$ cat src/rtl/rca_seq_ctrl.sv
// Sequential adder/subtractor: one 4-bit ripple-carry slice reused per cycle, LSB nibble first.
// Valid/ready on both sides; the result is held in DONE until the consumer accepts it.
module rca_seq_ctrl #(
    parameter int unsigned NIBBLES = 4
) (
    input  logic                   clk,
    input  logic                   rst_n,
    input  logic                   in_valid,
    output logic                   in_ready,
    input  logic [4*NIBBLES-1:0]   A,
    input  logic [4*NIBBLES-1:0]   B,
    input  logic                   op,
    output logic                   out_valid,
    input  logic                   out_ready,
    output logic [4*NIBBLES-1:0]   S,
    output logic                   C,
    output logic                   V,
    output logic                   busy
);

    localparam int unsigned W    = 4 * NIBBLES;
    localparam int unsigned IdxW = $clog2(NIBBLES);

    typedef enum logic [1:0] {StIdle, StRun, StDone} state_e;

    state_e            state_q, state_d;
    logic [W-1:0]      a_q, b_q, s_q;
    logic              op_q, carry_q, c_q, v_q;
    logic [IdxW-1:0]   idx_q;

    logic [3:0]        nib_a, nib_b, slice_sum;
    logic              cy, c_into_msb, c_out;
    logic              accept, last_nib;

    assign accept   = (state_q == StIdle) && in_valid;
    assign last_nib = (idx_q == IdxW'(NIBBLES - 1));

    // Single ripple slice; subtract inverts B and relies on carry_q starting at op.
    always_comb begin
        nib_a      = a_q[4*idx_q +: 4];
        nib_b      = b_q[4*idx_q +: 4] ^ {4{op_q}};
        slice_sum  = '0;
        c_into_msb = 1'b0;
        cy         = carry_q;
        for (int k = 0; k < 4; k++) begin
            slice_sum[k] = nib_a[k] ^ nib_b[k] ^ cy;
            if (k == 3) c_into_msb = cy;
            cy = (nib_a[k] & nib_b[k]) | (cy & (nib_a[k] ^ nib_b[k]));
        end
        c_out = cy;
    end

    always_ff @(posedge clk or negedge rst_n) begin
        if (!rst_n) state_q <= StIdle;
        else        state_q <= state_d;
    end

    always_comb begin
        state_d = state_q;
        unique case (state_q)
            StIdle:  if (in_valid)  state_d = StRun;
            StRun:   if (last_nib)  state_d = StDone;
            StDone:  if (out_ready) state_d = StIdle;
            default:                state_d = StIdle;
        endcase
    end

    always_ff @(posedge clk or negedge rst_n) begin
        if (!rst_n) begin
            a_q     <= '0;
            b_q     <= '0;
            op_q    <= 1'b0;
            idx_q   <= '0;
            carry_q <= 1'b0;
            s_q     <= '0;
            c_q     <= 1'b0;
            v_q     <= 1'b0;
        end else if (accept) begin
            a_q     <= A;
            b_q     <= B;
            op_q    <= op;
            idx_q   <= '0;
            carry_q <= op;
        end else if (state_q == StRun) begin
            s_q[4*idx_q +: 4] <= slice_sum;
            carry_q           <= c_out;
            if (last_nib) begin
                c_q <= c_out;
                v_q <= c_into_msb ^ c_out;
            end else begin
                idx_q <= idx_q + IdxW'(1);
            end
        end
    end

    assign in_ready  = (state_q == StIdle);
    assign out_valid = (state_q == StDone);
    assign busy      = (state_q != StIdle);
    assign S         = s_q;
    assign C         = c_q;
    assign V         = v_q;

endmodule

$ cat config.mk
export PLATFORM = ihp-sg13g2
export DESIGN_NAME = rca_seq_ctrl
export DESIGN_NICKNAME = d
export VERILOG_FILES = /design/src/rtl/rca_seq_ctrl.sv
export SDC_FILE = /design/constraint.sdc
export NUM_CORES = 1
export LEC_CHECK = 0
export ABC_CLOCK_PERIOD_IN_PS = 3360
export BUFFER_PORTS_ARGS = -buffer_cell sg13g2_buf_2
export CELL_PAD_IN_SITES_DETAIL_PLACEMENT = 1
export CELL_PAD_IN_SITES_GLOBAL_PLACEMENT = 2
export CORE_ASPECT_RATIO = 1.4
export CORE_MARGIN = 30
export CORE_UTILIZATION = 42
export DETAILED_ROUTE_END_ITERATION = 12
export PLACE_DENSITY_LB_ADDON = 0.3
export SYNTH_ARGS = -nofsm -noshare
export SYNTH_HDL_FRONTEND = slang
export SYNTH_SLANG_ARGS = --single-unit
$ cat constraint.sdc
create_clock -name clk -period 3.36 [get_ports clk]
set_input_delay 0 -clock clk [delete_from_list [all_inputs] [get_ports clk]]
set_output_delay 0 -clock clk [all_outputs]
set_load 0.01 [all_outputs]
# Yosys cells after proc, flatten, opt, wreduce, memory -nomap -nowiden
# Cells that the tools add are included.
[totals]
ff_bits = 56
input_bits = 37
wordCells = 63
output_inout_bits = 21
[op_classes]
n_reduce_logical = 8
eq_ne = 7
mux = 10
shifts = 4
addsub = 2
bitwise = 23
[op_table]
columns = ["operator", "count"]
rows = [
  ["4-bit negation with 34-bit output", 1],
  ["4-bit by 34-bit variable shift with 16-bit output (first input constant)", 1],
  ["4-bit by 34-bit variable part select with 16-bit output", 1],
  ["16-bit by 5-bit variable part select with 4-bit output", 2],
  ["16-bit bitwise mux", 1],
  ["2-bit two-way mux", 6],
  ["1-bit XOR", 9],
  ["1-bit bitwise AND", 8],
  ["2-bit != test (second input constant)", 3],
  ["2-bit one-hot mux with 3 select lines", 1],
  ["3-bit AND reduction", 2],
  ["2-bit equality test (second input constant)", 2],
  ["1-bit bitwise OR", 4],
  ["2-bit AND reduction", 2],
  ["2-bit nonzero test", 2],
  ["4-bit XOR", 1],
  ["2-bit by 1-bit adder with 2-bit output (second input constant)", 1],
  ["2-bit by 1-bit equality test with 1-bit output (second input constant)", 1],
  ["2-bit zero test", 1],
  ["1-bit two-way mux", 2],
  ["2-bit by 1-bit != test with 1-bit output (second input constant)", 1],
  ["1-bit logical AND", 1],
  ["1-bit inverter", 1],
]

# Logic depth before layout (Yosys ltp)
# Gate-level depths: netlist (run 1).
[depth]
ltp_word = 13
depth_mapped = 9
depth_no_buf = 7

# Worst setup path before layout (run 1)
# Ideal clock, no wire load.
[synth_timing]
path_kind = "reg2reg"
start = "reg idx_q[0]"
end = "reg s_q[11] (netlist: S[11])"
period_less_slack_ps = 1692
path_slack_ps = 1668
setup_time_ps = 123
required_time_ps = 3237
path_buffers = 1
stages_incl_launch_ff = 9
arrival_time_ps = 1569
cell_sequence = "dfrbpq_1 > buf_16 > mux4_1 > xnor2_1 > xor2_1 > nor4_1 > nor4_2 > nand4_1 > mux2_1"
[synth_via]
elab_chain_len = 12
elab_cells_between_ends = 24
classes_between = "add/sub (1); shift (4); mux (1); bitwise (18)"
[synth_rtl]
columns = ["item", "line_no", "source"]
rows = [
  ["start, declared", "29", "logic [IdxW-1:0] idx_q;"],
  ["start signal, assigned", "91", "idx_q <= idx_q + IdxW'(1);"],
  ["16-bit by 5-bit variable part select with 4-bit output", "41", "nib_b = b_q[4*idx_q +: 4] ^ {4{op_q}};"],
  ["4-bit XOR", "41", ""],
  ["1-bit XOR", "46, 48", ""],
  ["1-bit bitwise AND", "48", "cy = (nib_a[k] & nib_b[k]) | (cy & (nib_a[k] ^ nib_b[k]));"],
  ["1-bit bitwise OR", "48", ""],
  ["1-bit bitwise AND", "48", ""],
  ["1-bit bitwise OR", "48", ""],
  ["1-bit bitwise AND", "48", ""],
  ["1-bit bitwise OR", "48", ""],
  ["1-bit XOR", "46", "slice_sum[k] = nib_a[k] ^ nib_b[k] ^ cy;"],
  ["4-bit by 34-bit variable part select with 16-bit output", "85", "s_q[4*idx_q +: 4] <= slice_sum;"],
  ["16-bit bitwise mux *", "85", ""],
  ["end signal, assigned by index", "85", ""],
  ["end, declared", "27", "logic [W-1:0] a_q, b_q, s_q;"],
]
# Mark *: on every way between the ends. The rest lies on a longest branch, timed or not.
# A chain may end at the register's enable or synchronous reset.

# Worst setup path in the final report (run 1)
[layout_timing]
start = "reg idx_q[0]"
end = "reg s_q[7] (netlist: S[7])"
# The elaborated chain is that of the path after synthesis.

==> results_dict.tcl, run 1 <==
set metrics [dict create \
    wl_um 9840 \
    clock_sinks 56 \
    nets 373 \
    worstMarginPinSlew_ns 0.429 \
    io_pins 58 \
    setup_viol 0 \
    fmax_ghz 0.496 \
    ys_ff_latch 56 \
    synthToLayoutAreaGrowth_pct 24.7 \
    ys_types 30 \
    antenna_found_initial 0 \
    rsz0062_at_grt "false" \
    yosys-top-cells-count "56 x dfrbpq_1, 49 x mux2_1, 18 x nor2_1" \
    vias 1969 \
    crit_path_max_fanout 8 \
    skew_ns 0.00493 \
    fin_crit_ns 2.02 \
    place.gp.congestion 0.500 \
    critPathLaunchType "flip-flop" \
    synth_top_cell_by_area "dfrbpq_1" \
    routed_via_density 5.90 \
    synthTopCellsByArea "dfrbpq_1 55%, mux2_1 18%, mux4_1 6.1%, nor2_1 2.6%, o21ai_1 1.6%" \
    yosys_warnings 1 \
    worst-path-buf-inv 1 \
    grt_max_degree 9 \
    grt-ovfl-total 0 \
    drcViolationCount 0 \
    path_class "flip-flop to flip-flop" \
    dr.first_iter.drc_count 77 \
    slowest_stage "mux4_1" \
    h-tree-depth 3 \
    multi_input_area_mm2 0.00208 \
    cp_top_family "simple AND/OR/NAND/NOR gates" \
    worst_path_most_repeated_cell "nand4_1" \
    antenna_cells 0 \
    wl_per_cell_um 29.4 \
    cpPeakStageDelay_ns 0.40 \
    synth_ff_type "dfrbpq_1" \
    rrSetupSlack_ns 1.34 \
    io_buffers 57 \
    max_slew_margin_pct 82.9 \
    slew_viol_final 0 \
    cts_buffers 9 \
    max-cap-violations 0 \
    final_antenna_net_count 0 \
    yosysTopAreaCellShare_pct 54.7 \
    num_rows 34 \
    endpoint_kind "flip-flop" \
    seq_area_frac_synth_pct 54.7 \
    yosys.cell_count.top_type "dfrbpq_1" \
    hold_viol 0 \
    first_pass_iters 4 \
    clk_latency_ns 0.23 \
    grt_pass1_wl_um 15000 \
    ctsRootBufferMaster "buf_4" \
    synth_area_mm2 0.00501 \
    hp-class "flip-flop to flip-flop" \
    nFillCells 742 \
    cp_data_arrival_time_ns 2.13 \
    cp.required_ns 3.48 \
    n_tap_cell 0 \
    seq_area_mm2 0.00274 \
    grt_usage_pct 4.79 \
    die-area_mm2 0.0288 \
    clock_path_buffers 2 \
    crit_path_cell_trace "buf_1 -> mux4_1 -> nand3b_1 -> nand4_1 -> nand3_1 -> a21o_1 -> nand4_1 -> mux2_1" \
    status "finished, final reports clean" \
    period_share_pct 60.0 \
    synth_nets 261 \
    clk_pin_slew_ns 0.05 \
    drv_fanout 0 \
    first_global_vias 2171 \
    tritoncts "done" \
    setup-tns-final_ns 0 \
    syn_avg_cell_area_um2 22.4 \
    core_mm2 0.0118 \
    initial_core_util_pct 42.5 \
    post-cts-setup-buffers 0 \
    die_y_um 189 \
    die_w_um 152 \
    drive_above_1_share_pct 20.4 \
    hpwl_um 7940 \
    synthCells 224 \
]
-- cells by family (layout without fill, tap and decap cells) --
group           after synthesis  in the layout  synth area share (%)
xor+xnor                      8              8                  2.32
compound gates               22             22                  4.42
flops                        56             56                  54.7
buf+inv                      20            130                  3.69
mux                          57             57                  23.8
simple gates                 61             61                  11.0
-- per-stage QoR --
stage          hold slack [ns]  instances  setup WS, ns  utilization [%]  cell area (um2)
2_1_floorplan           0.0970        224          1.67                -             5010
3_3_place_gp             0.193        289          1.42             47.0             5530
3_5_place_dp             0.194        289          1.36             47.0             5530
4_1_cts                  0.304        334          1.35             53.0             6250
5_1_grt                  0.291        334          1.23             53.0             6250
6_report                 0.313        334          1.34             53.0             6250
-- layout make-up --
type	count	area share (%)
multi-input cells	148	33.3
flip-flops and latches	56	43.9
inverters	8	0.697
clock buffers	9	2.09
repair buffers	113	20.0
-- cells in the final DEF (no fill, tap or decap), types with 7 or more instances in the layout --
cell type and n:
buf_2 57, dfrbpq_1 56, mux2_1 49, dlygate4sd3_1 36, buf_1 20, nor2_1 18, o21ai_1 9, buf_4 9
inv_1 8, nand2_1 8, mux4_1 8, nand3_1 8, a21oi_1 7
-- final timing paths --
check                      startpoint  endpoint  cells after the start
setup / recovery             idx_q[0]      S[7]                      8
hold / removal                      C         C                      2
setup reg to reg             idx_q[0]      S[7]                      8
hold reg to reg                     C         C                      2
max in group asynchronous       rst_n      S[9]                      5
min in group asynchronous       rst_n    a_q[3]                      2
-- layer usage --
metal   track usage, %  vias to the layer above  wire, um
Metal1               -                     1073         -
Metal2            13.1                      873      5790
Metal3            6.74                       23      3880
Metal4           0.109                        0       164
Metal5               0                        -         0
-- state kept, by name, indices dropped and copies added, names as in the netlist --
signal   flops
S           16
C            1
state_q      2
b_q         16
carry_q      1
a_q         16
op_q         1
V            1
idx_q        2
-- timing repair --
| item | 4_1_cts | 5_1_grt |
|---|---|---|
| hold endpoints to repair | 39 | 0 |
| gates resized for setup | 0 | 0 |
| hold buffers | 36 | 0 |
-- worst reg2reg max path: stages, from the launching register on --
cell and delay [ns]:
dfrbpq_1 0.21, buf_1 0.32, mux4_1 0.41, nand3b_1 0.08
nand4_1 0.27, nand3_1 0.12, a21o_1 0.12, nand4_1 0.20
mux2_1 0.17
Power of run 1 is not shown: default switching activity piles up to over one toggle a cycle in this logic, so the estimate is an artifact.
==> inputs of run 2 (changes only) <==
Settings changed: ABC_CLOCK_PERIOD_IN_PS 3360 to 1780, CORE_UTILIZATION 42 to 35.
Clock period 3.36 ns to 1.78 ns, I/O delays scaled along.
==> results_dict.tcl, run 2 (synthesized netlist as in run 1, its figures left out) <==
set metrics [dict create \
    status "finished, final reports clean" \
    dr.first_iter.drc_count 56 \
    critPathLaunch "idx_q[0]" \
    final_cells 324 \
    initial_core_util_pct 35.5 \
    placed_area_mm2 0.00562 \
    tritoncts "done" \
    die_w_um 161 \
    metal4WireLength_um 136 \
    skew_ns 0.00283 \
    layout_common_cells "60 x buf_2, 56 x dfrbpq_1, 49 x mux2_1" \
    drive_above_1_share_pct 23.5 \
    worstMarginPinSlew_ns 0.437 \
    hold_viol 0 \
    final_common_cell "buf_2" \
    first_pass_iters 4 \
    period_share_pct 95.8 \
    wl_metal2_um 5350 \
    vias 1916 \
    grt_pass1_wl_um 14600 \
    multi_input_area_mm2 0.00208 \
    grt-ovfl-total 0 \
    cp.required_ns 1.84 \
    num_rows 37 \
    endpoint_kind "flip-flop" \
    fin_area_mm2 0.00609 \
    fin_ws_ns 0.0750 \
    io_buffers 57 \
    routed_via_density 5.91 \
    clk_latency_ns 0.18 \
    max-cap-violations 0 \
    path_class "flip-flop to flip-flop" \
    die_y_um 202 \
    rsz0062_at_grt "true" \
    cp_data_arrival_time_ns 1.76 \
    setup_viol 0 \
    min-delay-start "B[8]" \
    place_worst_setup_slack_ns 0.0192 \
    clock_path_buffers 2 \
    synthToLayoutAreaGrowth_pct 21.6 \
    first_global_vias 2120 \
    utilization_pct 43.2 \
    nets 363 \
    critPathLaunchType "flip-flop" \
    r2r_start "idx_q[0]" \
    dp.cells 296 \
    wl_um 9710 \
    antenna_cells 0 \
    h-tree-depth 3 \
    ctsRootBufferMaster "buf_8" \
    io_pins 58 \
    core_mm2 0.0141 \
    crit_path_max_fanout 7 \
    drcViolationCount 0 \
    fmax_ghz 0.587 \
    grt_usage_pct 4.17 \
    n_tap_cell 0 \
    fin_crit_ns 1.70 \
    hp-class "primary input to flip-flop" \
    place.gp.congestion 0.509 \
    nFillCells 930 \
    final_antenna_net_count 0 \
    wl_metal3_um 4220 \
    clk_pin_slew_ns 0.03 \
    max_slew_margin_pct 82.6 \
    clock_sinks 56 \
    grt_max_degree 9 \
    die-area_mm2 0.0325 \
    drv_fanout 0 \
    antenna_found_initial 0 \
    wl_per_cell_um 30.0 \
    slew_viol_final 0 \
    seq_area_mm2 0.00274 \
    hpwl_um 8000 \
    cts_buffers 9 \
]
[run 2: cell count changes in the layout (fill, tap and decap cells not counted)]
cell           delta
buf_8            +10
buf_1             +6
dlygate4sd3_1    -24
buf_4             -5
buf_2             +3
[run 2: repair_timing]
| action | CTS | global route |
|---|---|---|
| hold endpoints to repair | 3 | 9 |
| gates resized for setup | 0 | 0 |
| setup buffers | 0 | 7 |
| hold buffers | 3 | 9 |
| setup endpoints to repair | 0 | 8 |
[run 2: worst max-delay path, stage by stage, from the launching register on]
cell,delay [ns]
dfrbpq_1,0.21
buf_8,0.11
mux4_1,0.28
nor2b_1,0.18
a21oi_1,0.10
a22oi_1,0.18
buf_1,0.13
a21o_1,0.07
nand4_1,0.10
buf_2,0.11
mux2_1,0.11
[run 2: area by class of cell]
class	instances	area share [%]
Clock buffer	9	3.48
Timing Repair Buffer	103	16.6
Multi-Input combinational cell	148	34.2
Inverter	8	0.715
Sequential cell	56	45.0
[run 2: layer usage]
layer / up-vias / share of wire [%] / track usage, %
Metal5: - / 0 / 0
Metal1: 1057 / - / -
Metal3: 12 / 43 / 6.54
Metal2: 847 / 55 / 10.7
Metal4: 0 / 1.4 / 0
[run 2: final timing paths]
| kind | to | slack, ns | depth (start not counted) |
|---|---|---|---|
| worst max-delay path | S[3] | 0.08 | 10 |
| worst min-delay path | b_q[8] | 0.02 | 2 |
| worst max register to register | S[3] | 0.08 | 10 |
| worst min register to register | C | 0.30 | 2 |
| max in group asynchronous | S[3] | 1.19 | 3 |
| min in group asynchronous | state_q[0] | 0.07 | 1 |
[run 2: metrics by stage]
| step | TNS (ns) | hold slack (ns) |
|---|---|---|
| after floorplan | 0 | 0.0970 |
| after global placement | 0 | 0.193 |
| after detailed placement | 0 | 0.194 |
| after CTS | 0 | 0.000150 |
| after global routing | -0.352 | 0.000902 |
| final | 0 | 0.0155 |
Power of run 2 is left out for the same reason.
==> inputs of run 3 (changes only) <==
Settings changed: PLACE_DENSITY from default to 0.86, PLACE_DENSITY_LB_ADDON 0.3 to default.
==> results_dict.tcl, run 3 (synthesized netlist as in run 1, its figures left out) <==
set metrics [dict create \
    rr_endpoint "S[3]" \
    skew_ns 0.00410 \
    layout_common_cells "58 x buf_2, 56 x dfrbpq_1, 49 x mux2_1" \
    ctsRootBufferMaster "buf_8" \
    io_buffers 57 \
    first_global_vias 2165 \
    tritoncts "done" \
    hp-class "primary input to flip-flop" \
    drv_fanout 0 \
    final_common_cell "buf_2" \
    critPathLaunch "idx_q[0]" \
    drcViolationCount 0 \
    endpoint_kind "flip-flop" \
    path_class "flip-flop to flip-flop" \
    grt_pass1_wl_um 15100 \
    slew_viol_final 0 \
    setup-tns-final_ns 0 \
    crit_end "S[3]" \
    worstMarginPinSlew_ns 0.366 \
    final_antenna_net_count 0 \
    antenna_found_initial 0 \
    wl_um 9920 \
    initial_core_util_pct 35.5 \
    cp.required_ns 1.84 \
    grt-ovfl-total 0 \
    rrSetupSlack_ns 0.09 \
    drive_above_1_share_pct 23.1 \
    core_mm2 0.0141 \
    cp_data_arrival_time_ns 1.75 \
    multi_input_area_mm2 0.00208 \
    antenna_cells 0 \
    grt_max_degree 9 \
    crit_path_max_fanout 7 \
    num_rows 37 \
    nets 359 \
    nFillCells 921 \
    clock_sinks 56 \
    routed_via_density 6.11 \
    seq_area_mm2 0.00274 \
    n_tap_cell 0 \
    hpwl_um 8200 \
    setup_viol 0 \
    wl_per_cell_um 31.0 \
    vias 1954 \
    status "finished, final reports clean" \
    period_share_pct 94.9 \
    first_pass_iters 4 \
    max_slew_margin_pct 85.4 \
    fin_crit_ns 1.69 \
    hold_viol 0 \
    worst_r2r_path_depth 11 \
    critPathLaunchType "flip-flop" \
    dr.first_iter.drc_count 85 \
    max-cap-violations 0 \
    h-tree-depth 3 \
    r2r_start "idx_q[0]" \
    place.gp.congestion 0.510 \
    grt_usage_pct 4.36 \
    worst_hold_slack_ns 0.0141 \
    clock_path_buffers 2 \
    synthToLayoutAreaGrowth_pct 19.1 \
    die_y_um 202 \
    fmax_ghz 0.592 \
    die_w_um 161 \
    io_pins 58 \
    cts_buffers 9 \
    clk_latency_ns 0.18 \
    clk_pin_slew_ns 0.03 \
    die-area_mm2 0.0325 \
]
-- run 3: cell types whose count changed in the layout (fill, tap and decap cells not counted), sizes merged --
| cell | change |
|---|---|
| buf | +6 |
| dlygate4sd3 | -10 |
-- run 3: what timing repair did --
item,4_1_cts,5_1_grt
endpoints found under the setup margin,0,11
setup buffers,0,9
endpoints found under the hold margin,0,2
hold buffers,0,2
gates resized for setup,0,1
-- run 3: routing by layer --
metal	track usage, %	vias up	wire length [um]
Metal4	0.128	0	126
Metal5	0	-	0
Metal3	6.28	16	4120
Metal2	11.8	888	5670
Metal1	-	1050	-
-- run 3: cell type report --
class                      count  share of cell area [%]
clock buffer                   9                    3.56
inverter                       8                   0.729
multi-input combinational    148                    34.9
sequential                    56                    46.0
timing repair buffer          99                    14.9
-- run 3: how the worst min path moves through the flow --
stage / endpoint / cells past startpoint / start
2_1_floorplan: C / 0 / rst_n
3_3_place_gp: b_q[13] / 2 / B[13]
3_5_place_dp: b_q[11] / 2 / B[11]
4_1_cts: b_q[11] / 2 / B[11]
5_1_grt: b_q[2] / 2 / B[2]
6_report: b_q[11] / 2 / B[11]
-- run 3: worst max-delay path, stage by stage, from the launching register on --
cell      delay, ns
dfrbpq_1       0.23
buf_8          0.13
mux4_1         0.28
buf_1          0.12
nand3b_1       0.06
nand4_1        0.12
buf_4          0.11
nor4_1         0.17
nor4_2         0.09
nand4_1        0.07
buf_4          0.10
mux2_1         0.10
-- run 3: per-stage QoR --
| step | worst slack, ns | utilization [%] | cell area (um2) | std cells |
|---|---|---|---|---|
| floorplan | 0.0878 | - | 5010 | 224 |
| finish | 0.0908 | 42.3 | 5970 | 320 |
| global route | -0.0198 | 42.3 | 5970 | 320 |
| global placement | 0.0841 | 39.9 | 5630 | 300 |
| CTS | 0.00447 | 41.4 | 5840 | 309 |
| detailed placement | 0.00998 | 39.9 | 5630 | 300 |
Power of run 3 is left out for the same reason.
